### config.mk
export PLATFORM = asap7
export DESIGN_NAME = pipe_stage
export DESIGN_NICKNAME = d
export VERILOG_FILES = /design/src/rtl/pipe_stage.sv
export SDC_FILE = /design/constraint.sdc
export NUM_CORES = 1
export LEC_CHECK = 0
export ABC_AREA = 1
export BUFFER_PORTS_ARGS = -buffer_cell BUFx2_ASAP7_75t_R
export CAP_MARGIN = 10
export CORE_MARGIN = 1
export CORE_UTILIZATION = 40
export CORNER = WC
export CTS_CLUSTER_DIAMETER = 10
export DETAILED_ROUTE_END_ITERATION = 6
export PLACE_DENSITY = 0.63
export SKIP_LAST_GASP = 1
export SLEW_MARGIN = 20
export SYNTH_ARGS = -nofsm -noshare
export SYNTH_HDL_FRONTEND = slang
export SYNTH_SLANG_ARGS = --single-unit
### constraint.sdc
# times in ps, capacitances in fF
create_clock -name clk -period 510 [get_ports clk]
set_clock_uncertainty 10 [all_clocks]
set_input_delay 0 -clock clk [delete_from_list [all_inputs] [get_ports clk]]
set_output_delay 0 -clock clk [all_outputs]
set_load 0.5 [all_outputs]
### src/rtl/pipe_stage.sv
// -----------------------------------------------------------------------------
// pipe_stage
//
// Pipeline register stage with a valid/ready handshake, flush and a saturating
// stall counter. The payload is opaque: it is stored and forwarded, never
// interpreted.
//
// Build option:
//   PIPE_STAGE_SKID_EN  defined   -> two-entry skid buffer (main + skid),
//                                    in_ready is a register output.
//                       undefined -> single main register, in_ready is
//                                    combinational from out_valid/out_ready.
//
// Parameters:
//   WIDTH           payload width in bits
//   CNT_W           stall counter width
//   CLEAR_ON_FLUSH  1: flush zeroes payload registers, 0: flush keeps them
//
// Ports:
//   clk        clock, all state updates on the rising edge
//   reset      synchronous active-low reset
//   in_valid   upstream payload valid
//   in_ready   stage accepts a payload this cycle
//   in_data    upstream payload
//   out_valid  out_data holds a valid payload
//   out_ready  downstream accepts this cycle
//   out_data   payload presented downstream
//   flush      discard all held and incoming payloads
//   occupancy  number of entries held (0..2)
//   stall_cnt  saturating count of cycles with out_valid=1 and out_ready=0
// -----------------------------------------------------------------------------
module pipe_stage #(
    parameter int WIDTH          = 64,
    parameter int CNT_W          = 16,
    parameter bit CLEAR_ON_FLUSH = 1'b1
) (
    input  logic             clk,
    input  logic             reset,
    input  logic             in_valid,
    output logic             in_ready,
    input  logic [WIDTH-1:0] in_data,
    output logic             out_valid,
    input  logic             out_ready,
    output logic [WIDTH-1:0] out_data,
    input  logic             flush,
    output logic [1:0]       occupancy,
    output logic [CNT_W-1:0] stall_cnt
);

    // Encoding equals the number of held entries so occupancy is the state.
    typedef enum logic [1:0] {
        EMPTY = 2'd0,
        ONE   = 2'd1,
        TWO   = 2'd2
    } state_t;

    state_t           state_q, state_d;
    logic [WIDTH-1:0] main_q, main_d;
    logic [CNT_W-1:0] stall_q;
    logic             in_fire, out_fire;

    assign out_valid = (state_q != EMPTY);
    assign out_data  = main_q;
    assign occupancy = 2'(state_q);
    assign stall_cnt = stall_q;
    assign in_fire   = in_valid & in_ready;
    assign out_fire  = out_valid & out_ready;

`ifdef PIPE_STAGE_SKID_EN
    logic [WIDTH-1:0] skid_q, skid_d;
    logic             in_ready_q;

    // Registered: no combinational path from out_ready to in_ready.
    assign in_ready = in_ready_q;
`else
    // Single entry: we can take a new payload if empty or if the held one
    // leaves this cycle. Held low during reset.
    assign in_ready = reset & (~out_valid | out_ready);
`endif

    // NOTE: every output of this block is given its hold value first, so no
    // path through the branches leaves a signal unassigned (no latches).
    always_comb begin
        state_d = state_q;
        main_d  = main_q;
`ifdef PIPE_STAGE_SKID_EN
        skid_d  = skid_q;
`endif
        if (flush) begin
            // Flush beats the handshake: any incoming payload is dropped, an
            // outgoing one has already been seen by downstream.
            state_d = EMPTY;
            if (CLEAR_ON_FLUSH) begin
                main_d = '0;
`ifdef PIPE_STAGE_SKID_EN
                skid_d = '0;
`endif
            end
        end else begin
            case (state_q)
                EMPTY: begin
                    if (in_fire) begin
                        state_d = ONE;
                        main_d  = in_data;
                    end
                end
                ONE: begin
                    if (in_fire && out_fire) begin
                        main_d = in_data;
`ifdef PIPE_STAGE_SKID_EN
                    end else if (in_fire) begin
                        // Downstream stalled: park the new payload in skid.
                        state_d = TWO;
                        skid_d  = in_data;
`endif
                    end else if (out_fire) begin
                        state_d = EMPTY;
                    end
                end
`ifdef PIPE_STAGE_SKID_EN
                TWO: begin
                    // in_ready is low here, so only a pop can happen.
                    if (out_fire) begin
                        state_d = ONE;
                        main_d  = skid_q;
                    end
                end
`endif
                default: state_d = EMPTY;
            endcase
        end
    end

    // NOTE: sequential state uses non-blocking assignments so every register
    // samples the pre-edge values, independent of statement order.
    always_ff @(posedge clk) begin
        if (!reset) begin
            // NOTE: payload registers are reset too, because out_data must
            // read zero after reset rather than stale data.
            state_q <= EMPTY;
            main_q  <= '0;
            stall_q <= '0;
`ifdef PIPE_STAGE_SKID_EN
            skid_q     <= '0;
            in_ready_q <= 1'b0;
`endif
        end else begin
            state_q <= state_d;
            main_q  <= main_d;
            // Stall counting ignores flush; only reset clears it.
            if (out_valid && !out_ready && (stall_q != '1)) begin
                stall_q <= stall_q + CNT_W'(1);
            end
`ifdef PIPE_STAGE_SKID_EN
            skid_q     <= skid_d;
            in_ready_q <= (state_d != TWO);
`endif
        end
    end

endmodule

==> impl_metrics.toml, run 1 <==
[critical_path]
critPathRequiredTime_ps = 588
worstSetupStartpointType = "register"
max_stage_delay_ps = 91
path_cells = "INVx3 > NAND2x2 > NAND2x2 > NOR2x2 > BUFx5 > NAND2x1 > OA211x2"
arrival_ps = 503
cp_slowest_cell = "BUFx5"
endpoint_kind = "register"
worst-path-max-fanout = 26
cp_common_cell = "NAND2x2"
worstSetupPathType = "register to register"

[synthesis]
yosys_warnings = 1
synth-compound-area-share_pct = 17.4
syn_area_um2 = 63.4
synth-simple-area-share_pct = 19.8
syn_nets = 630
synth_top_area_share_pct = 37.2
synth_cell_types = 24
yosys.area.top_type = "DFFHQNx1"
synth_common_cells = "155 x INVx1, 84 x NAND2x1, 81 x DFFHQNx1"
synth_most_common_cell = "INVx1"
synth_comb_area_leader = "buffers and inverters"
synthTopCellsByArea = "DFFHQNx1 37%, OA211x2 12%, NAND2x1 12%"
synth-seq-cells = 81
synth_ff_type = "DFFHQNx1"
syn_area_per_cell_um2 = 0.113
synthXorXnorAreaFrac_pct = 0.506
synthAdderAreaFrac_pct = 0
async_flop_share_pct = 0
yosysSeqAreaShare_pct = 37.2
synthCells = 561

[floorplanning]
io_pins = 153
fp-row-count = 46
dieWidth_um = 14.6
die_area_um2 = 213
initial_core_util_pct = 40.8
die_y_um = 14.6
coreArea_um2 = 156

[timing]
finalCriticalPeriod_ps = 425
finalSetupViolations = 0
max_freq_mhz = 2350
tightest_slew_ps = 156
finalHoldViolCount = 0
period_share_pct = 83.3
timing.setup.tns_ps = 0
report.final.slew_viol_count = 0
slew_headroom_pct = 51.1
rsz0062_at_grt = "false"

[cts]
cts_buffer_depth = 2
cts_made_buffers = 9
cts_hold_buffers = 135
clk_latency_ps = 92
cts-root-buf = "BUFx4"
clk_pin_slew_worst_paths_ps = 35
tritoncts = "done"
clock_sinks = 81
postCtsSetupBuffers = 0
cts_resized = 0
cts-htree-levels = 3

[run]
cap_violations = 0

[placement]
gp_congestion = 0.563
port_buffers = 151
dp_hpwl_um = 905

[global_route]
grt_pass1_wl_um = 2150
grt_remaining_overflow = 0
grt_start_max_net_pins = 36
grt_pass1_vias = 4917
grt_util_all_layers_pct = 7.80

[hold_path]
min_path_type = "primary input to register"

[detailed_routing]
post_drt_wl_per_cell_um = 1.49
postRouteAntennaNets = 0
drt_iter0_drc = 73
drc = 0
vias = 4846
dr.pass1.iters = 3
viasPerCell = 5.54
wirelength_um = 1300

[finish]
final_core_util_pct = 52.1
final_nets = 847
area_growth_pct = 27.8
antennaDiodeCount = 0
drive_gt1_share_pct = 51.3

[pwr]
max-vdd-ir-drop_mv = 1.67
leakagePower_nw = 1020
pwr_density_cell_mw_per_mm2 = 3860

[run_status]
outcome = "finished, final reports clean"
-- power by group --
group | internal, mW | leakage [nW] | switching [mW]
logic | 0.0281 | 772 | 0.0224
clock network | 0.0587 | 37.0 | 0.0486
registers | 0.153 | 210 | 0.00136
total | 0.240 | 1020 | 0.0724
-- kinds of logic after synthesis --
logic type | count (synthesis)
buffers and inverters | 248
and+or+nand+nor | 133
AOI/OAI and AO/OA | 96
DFF | 81
xor gates and xnor gates | 2
other | 1
-- path summary, 6_finish.rpt --
check                                           startpoint                          to  slack [ps]  cells past startpoint
worst min-delay path                                 reset  stall_cnt[15]$_SDFFE_PN0P_          10                      5
worst min register to register  stall_cnt[15]$_SDFFE_PN0P_  stall_cnt[15]$_SDFFE_PN0P_          80                      1
worst max register to register   occupancy[0]$_SDFFE_PP0P_   out_data[12]$_SDFFE_PP0P_          85                      7
worst max-delay path             occupancy[0]$_SDFFE_PP0P_   out_data[12]$_SDFFE_PP0P_          85                      7
-- critical path, delay by kind of cell (launching register included) --
kind / cells / cell delay [ps]
simple gates: 4 / 145
buf+inv: 2 / 112
flops: 1 / 90
compound gates: 1 / 55
-- state kept, by name (all words and copies together) (netlist names) --
| name | flops |
|---|---|
| occupancy | 1 |
| out_data | 64 |
| stall_cnt | 16 |
-- placed cells by master, fill, tap and decap left out, types with 2 or more instances in the layout --
master,instances
AND2x2,5
AND3x1,2
AO21x1,3
AOI21x1,14
BUFx10,2
BUFx2,293
BUFx4,9
BUFx5,3
DFFHQNx1,81
INVx1,155
INVx2,3
NAND2x1,84
NAND2x2,4
NAND3x1,2
NOR2x1,27
NOR2x2,8
OA211x2,64
OA21x2,4
OAI21x1,11
XOR2x2,2
-- cell type report --
| type | instances | area [um^2] |
|---|---|---|
| Fill cell | 795 | 74.6 |
| Multi-Input combinational cell | 231 | 23.9 |
| Sequential cell | 81 | 23.6 |
| Timing Repair Buffer | 295 | 21.7 |
| Inverter | 159 | 7.03 |
| Tap cell | 92 | 2.68 |
| Clock buffer | 15 | 2.03 |
| Tie cell | 1 | 0.0437 |
-- metal layers --
metal / global-route usage, % / up-vias / wire length [um]
M7: 0 / - / 0
M6: 0 / 0 / 0
M5: 3.33 / 0 / 76
M4: 3.07 / 90 / 123
M3: 15.3 / 253 / 601
M2: 16.4 / 2469 / 502
M1: - / 2034 / -
-- metrics by stage --
stage	hold slack, ps	worst slack, ps	power [mW]	cell area, um^2	std cells
detailed placement	35.5	85.7	0.198	69.2	724
global placement	35.7	91.0	0.198	69.2	724
finish	9.85	85.0	0.313	81.0	874
global route	2.13	64.4	0.324	81.0	874
floorplan	7.27	126	0.192	63.4	561
CTS	3.38	81.6	0.316	81.0	874
Note: power is estimated with default switching activity, not from simulation.
==> run 2, diff against run 1 <==
==> constraint.sdc (replaced) <==
# times in ps, capacitances in fF
create_clock -name clk -period 430 [get_ports clk]
set_clock_uncertainty 10 [all_clocks]
set_input_delay 0 -clock clk [delete_from_list [all_inputs] [get_ports clk]]
set_output_delay 0 -clock clk [all_outputs]
set_load 0.5 [all_outputs]
==> run 2 against run 1 <==
- core utilization up 0.54 points
- highest routed layer unchanged
- global-route usage shrank 0.25 points
- die area is the same
- largest cell class unchanged
- critical path depth did not move
- cell count grew 1.1%
- first-iteration DRC count decreased by 8.2%
==> impl_metrics.toml, run 2 (same netlist as run 1, synthesis figures left out) <==
[cts]
cts_buffer_depth = 2
cts-root-buf = "BUFx4"
cts_resized = 0
cts-htree-levels = 3
clk_pin_slew_worst_paths_ps = 37
tritoncts = "done"
clk_latency_ps = 92
clock_sinks = 81
cts_made_buffers = 9

[placement]
place_area_um2 = 70.0
port_buffers = 151
dp_hpwl_um = 904
gp_congestion = 0.567
preCtsSetupSlack_ps = 41.1

[hold_path]
min_path_type = "primary input to register"
hp-start = "reset"

[timing]
period_share_pct = 90.6
slew_headroom_pct = 57.6
timing.setup.tns_ps = 0
tightest_slew_ps = 136
rsz0062_at_grt = "false"
worst_slack_ps = 40.4
finalHoldViolCount = 0
finalCriticalPeriod_ps = 390
max_freq_mhz = 2570
finalSetupViolations = 0
report.final.slew_viol_count = 0

[global_route]
grt_pass1_vias = 4765
grt_pass1_wl_um = 2100
grt_remaining_overflow = 0
grt_util_all_layers_pct = 7.55
grt_start_max_net_pins = 36

[detailed_routing]
post_drt_wl_per_cell_um = 1.47
wirelength_um = 1300
drt_iter0_drc = 67
postRouteAntennaNets = 0
wirelength_m2_um = 484
m4_wirelength_um = 137
vias = 4808
route.m3.wl_um = 597
viasPerCell = 5.44
dr.pass1.iters = 3
drc = 0

[critical_path]
cp_slowest_cell = "DFFHQNx1"
reg2reg_from = "stall_cnt[1]$_SDFFE_PN0P_"
endpoint_kind = "register"
critPathRequiredTime_ps = 492
worst-path-max-fanout = 8
arrival_ps = 452
max_stage_delay_ps = 99
path_cells = "NOR2x2 > NAND2x2 > NOR2x2 > NAND2x2 > INVx2 > OA21x2 > NOR2x1"
cp-startpoint = "stall_cnt[1]$_SDFFE_PN0P_"
cp_num_buf_inv = 1
worstSetupPathType = "register to register"
worstSetupStartpointType = "register"
crit_family = "simple AND/OR/NAND/NOR gates"

[finish]
seq_area_um2 = 23.6
area_growth_pct = 29.1
largest_reg_flops = 64
drive_gt1_share_pct = 51.9
final_cell_area_um2 = 81.9
multi_input_area_um2 = 23.9
final_nets = 856
layout_commonest_cell = "BUFx2"
antennaDiodeCount = 0
fillers = 770
layout_common_cells = "299 x BUFx2, 155 x INVx1, 84 x NAND2x1, 81 x DFFHQNx1, 64 x OA211x2"

[pwr]
power.share.combinational_pct = 16.4
p_clk_share_pct = 34.6
leakagePower_nw = 1040
pwr_density_cell_mw_per_mm2 = 4560
p_int_mw = 0.283
netSwitchingPower_mw = 0.0892
seq_power_share_pct = 49.0
swShare_pct = 23.9
max-vdd-ir-drop_mv = 1.69

[floorplanning]
die_area_um2 = 213
fp-row-count = 46
initial_core_util_pct = 40.8
coreArea_um2 = 156
io_pins = 153
die_y_um = 14.6
dieWidth_um = 14.6

[run]
cap_violations = 0

[run_status]
outcome = "finished, final reports clean"
## run 2: routing by layer
layer	track usage (%)	part of all wire, %	vias up
M4	2.71	11	89
M2	16.0	37	2391
M6	0	0	0
M5	3.23	5.9	0
M1	-	-	2053
M7	0	0	-
M3	15.0	46	275
## run 2: stage by stage
step / hold slack (ps) / power [mW] / std cells / utilization [%]
6_report: 5.71 / 0.374 / 884 / 52.6
5_1_grt: 6.37 / 0.385 / 884 / 52.6
4_1_cts: 1.27 / 0.376 / 884 / 52.6
3_5_place_dp: 36.2 / 0.235 / 734 / 45.0
3_3_place_gp: 34.8 / 0.235 / 734 / 45.0
2_1_floorplan: 7.27 / 0.228 / 561 / -
## run 2: power groups by stage
stage | registers (mW) | logic [mW] | clock network, mW
finish | 0.183 | 0.0612 | 0.129
global route | 0.183 | 0.0647 | 0.138
CTS | 0.183 | 0.0611 | 0.132
detailed placement | 0.190 | 0.0450 | 0
global placement | 0.190 | 0.0449 | 0
floorplan | 0.190 | 0.0379 | 0
## run 2: area by class of cell
cell class / count / area share [%]
sequential: 81 / 28.8
tie: 1 / 0.0534
clock buffer: 14 / 2.33
timing repair buffer: 304 / 27.5
inverter: 159 / 8.58
tap: 92 / 3.28
multi-input combinational: 231 / 29.2
clock inverter: 2 / 0.214
## run 2: repair_timing
action / in CTS / in global routing
hold buffers: 134 / 0
setup endpoints to repair: 0 / 0
hold endpoints to repair: 77 / 0
setup buffers: 0 / 0
## run 2: path summary, 6_finish.rpt
path,to,depth (start not counted),slack (ps)
worst min-delay path,stall_cnt[15]$_SDFFE_PN0P_,5,6
worst max-delay path,stall_cnt[6]$_SDFFE_PN0P_,7,40
worst max register to register,stall_cnt[6]$_SDFFE_PN0P_,7,40
worst min register to register,stall_cnt[15]$_SDFFE_PN0P_,1,81
## run 2: tightest hold or removal path, delay by kind of cell
kind / cells / cell delay, ps
AO/OA/AOI/OAI: 1 / 18
buffers and inverters: 4 / 111
==> run 3, diff against run 2 <==
--- a/config.mk
+++ b/config.mk
@@ -5,7 +5,7 @@
 export SDC_FILE = /design/constraint.sdc
 export NUM_CORES = 1
 export LEC_CHECK = 0
-export ABC_AREA = 1
+export ABC_AREA = 0
 export BUFFER_PORTS_ARGS = -buffer_cell BUFx2_ASAP7_75t_R
 export CAP_MARGIN = 10
 export CORE_MARGIN = 1
@@ -13,7 +13,7 @@
 export CORNER = WC
 export CTS_CLUSTER_DIAMETER = 10
 export DETAILED_ROUTE_END_ITERATION = 6
-export PLACE_DENSITY = 0.63
+export PLACE_DENSITY = 0.67
 export SKIP_LAST_GASP = 1
 export SLEW_MARGIN = 20
 export SYNTH_ARGS = -nofsm -noshare
==> constraint.sdc (replaced) <==
# times in ps, capacitances in fF
create_clock -name clk -period 320 [get_ports clk]
set_clock_uncertainty 10 [all_clocks]
set_input_delay 0 -clock clk [delete_from_list [all_inputs] [get_ports clk]]
set_output_delay 0 -clock clk [all_outputs]
set_load 0.5 [all_outputs]
==> run 3 against run 2 <==
- count of clock-buffer cells in the layout grew 1
- largest cell class is now buffers
- the run now ends with negative setup slack unresolved
- die area shrank 12%
- sequential power grew 34%
==> impl_metrics.toml, run 3 <==
[run_status]
outcome = "finished, violations left"
failed_checks = "negative setup slack"

[detailed_routing]
drc = 0
viasPerCell = 6.11
m4_wirelength_um = 196
dr.pass1.iters = 4
drt_iter0_drc = 140
vias = 5302
postRouteAntennaNets = 0
wirelength_um = 1570
wirelength_m2_um = 523
post_drt_wl_per_cell_um = 1.80
route.m3.wl_um = 752

[cts]
clock_sinks = 81
cts-root-buf = "BUFx4"
clk_pin_slew_worst_paths_ps = 37
cts_buffer_depth = 2
tritoncts = "done"
cts_made_buffers = 9
clk_latency_ps = 93
cts-htree-levels = 3

[critical_path]
arrival_ps = 503
worstSetupStartpointType = "register"
cp_num_buf_inv = 2
critPathRequiredTime_ps = 400
crit_family = "simple AND/OR/NAND/NOR gates"
endpoint_kind = "register"
max_stage_delay_ps = 90
worstSetupPathType = "register to register"
cp_slowest_cell = "OR4x1"
path_cells = "OR5x1 > OR4x1 > BUFx3 > OAI21x1 > BUFx3 > OAI21x1 > AND3x1"
worst-path-max-fanout = 6
reg2reg_slack_ps = -103

[synthesis]
synth_cell_types = 24
syn_area_per_cell_um2 = 0.120
yosysSeqAreaShare_pct = 43.4
synth_ff_type = "DFFHQNx1"
syn_nets = 523
synthTopCellsByArea = "DFFHQNx1 43%, OA211x2 15%, BUFx2 13%"
synth_common_cells = "99 x BUFx2, 83 x INVx1, 81 x DFFHQNx1"
synthCells = 454
synth_most_common_cell = "BUFx2"
async_flop_share_pct = 0
synth_top_area_share_pct = 43.4
synth-seq-cells = 81
yosys.area.top_type = "DFFHQNx1"
syn_area_um2 = 54.4
yosys_warnings = 1

[finish]
largest_reg_flops = 64
drive_gt1_share_pct = 65.9
multi_input_area_um2 = 19.4
antennaDiodeCount = 0
seq_area_um2 = 23.6
area_growth_pct = 57.7
fillers = 553
layout_commonest_cell = "BUFx2"
final_nets = 848
final_cell_area_um2 = 85.8
layout_common_cells = "379 x BUFx2, 81 x DFFHQNx1, 80 x INVx1, 70 x OA211x2, 64 x AO21x1"

[timing]
worst_slack_ps = -103
period_share_pct = 132
finalHoldViolCount = 0
finalCriticalPeriod_ps = 423
report.final.slew_viol_count = 0
slew_headroom_pct = 58.2
rsz0062_at_grt = "true"
tightest_slew_ps = 134
finalSetupViolations = 81
whs_ps = 5.45
max_freq_mhz = 2370

[run]
cap_violations = 0

[global_route]
grt_pass1_vias = 4707
grt_remaining_overflow = 0
grt_util_all_layers_pct = 9.17
grt_start_max_net_pins = 66
grt_pass1_wl_um = 2170

[floorplanning]
fp-row-count = 42
coreArea_um2 = 132
initial_core_util_pct = 41.4
die_y_um = 13.7
die_area_um2 = 187
dieWidth_um = 13.7
io_pins = 153

[pwr]
max-vdd-ir-drop_mv = 2.77
leakagePower_nw = 1240
pwr_density_cell_mw_per_mm2 = 6460

[placement]
gp_congestion = 0.558
dp_hpwl_um = 854
port_buffers = 151
place_area_um2 = 63.6

[hold_path]
min_path_type = "primary input to register"
[run 3: area by class of cell]
type / count / share of cell area [%]
clock buffers: 15 / 2.79
clock inverters: 1 / 0.0849
inverters: 83 / 4.28
multi-input cells: 185 / 22.6
flip-flops and latches: 81 / 27.5
well taps: 84 / 2.85
tie cells: 1 / 0.0510
repair buffers: 418 / 39.9
[run 3: worst paths after layout]
path | to | from | cells after the start
max | stall_cnt[5]$_SDFFE_PN0P_ | stall_cnt[10]$_SDFFE_PN0P_ | 7
min | stall_cnt[0]$_SDFFE_PN0P_ | reset | 5
max reg2reg | stall_cnt[5]$_SDFFE_PN0P_ | stall_cnt[10]$_SDFFE_PN0P_ | 7
min reg2reg | stall_cnt[15]$_SDFFE_PN0P_ | stall_cnt[15]$_SDFFE_PN0P_ | 2
[run 3: metrics by stage]
stage | worst slack (ps) | setup TNS (ps) | total power [mW] | util, % | cells
2_1_floorplan | -151 | -4914 | 0.307 | - | 454
3_3_place_gp | -100 | -3165 | 0.315 | 48.3 | 627
3_5_place_dp | -102 | -2970 | 0.316 | 48.3 | 627
4_1_cts | -100 | -3815 | 0.544 | 61.3 | 804
5_1_grt | -112 | -5108 | 0.569 | 65.2 | 868
6_report | -103 | -4104 | 0.555 | 65.2 | 868
[run 3: layer usage]
metal  up-vias  part of all wire, %  GRT usage [%]
M7           -                    0              0
M3         441                   48           18.0
M6           0                    0              0
M4          94                   13           3.09
M2        2686                   33           19.8
M1        2081                    -              -
M5           0                  5.9           4.00
[run 3: kinds of logic (layout without fill, tap and decap cells)]
group	after synthesis	after routing	share of synthesized area [%]
AOI/OAI and AO/OA	153	153	29.3
xor gates and xnor gates	2	2	0.589
buffers and inverters	187	517	21.2
DFF	81	81	43.4
other	1	1	0.0803
and+or+nand+nor	30	30	5.46
[run 3: what timing repair did]
action / 4_1_cts / 5_1_grt
gates resized for setup: 55 / 13
gates cloned: 10 / 0
hold endpoints to repair: 75 / 64
setup buffers: 16 / 4
hold buffers: 135 / 64
pin swaps: 13 / 11
endpoints found under the setup margin: 82 / 85
[run 3: power breakdown]
| part | leakage (nW) | internal (mW) | switching (mW) |
|---|---|---|---|
| Sequential | 210 | 0.243 | 0.00189 |
| Clock | 47.0 | 0.117 | 0.0820 |
| Combinational | 979 | 0.0700 | 0.0400 |
| Total | 1240 | 0.430 | 0.124 |
[run 3: worst reg2reg max path, delay by kind of cell (launching register included)]
kind / cells / stage delay (ps)
AO/OA/AOI/OAI: 2 / 43
buffers and inverters: 2 / 83
flip-flops: 1 / 85
AND/OR/NAND/NOR: 3 / 199
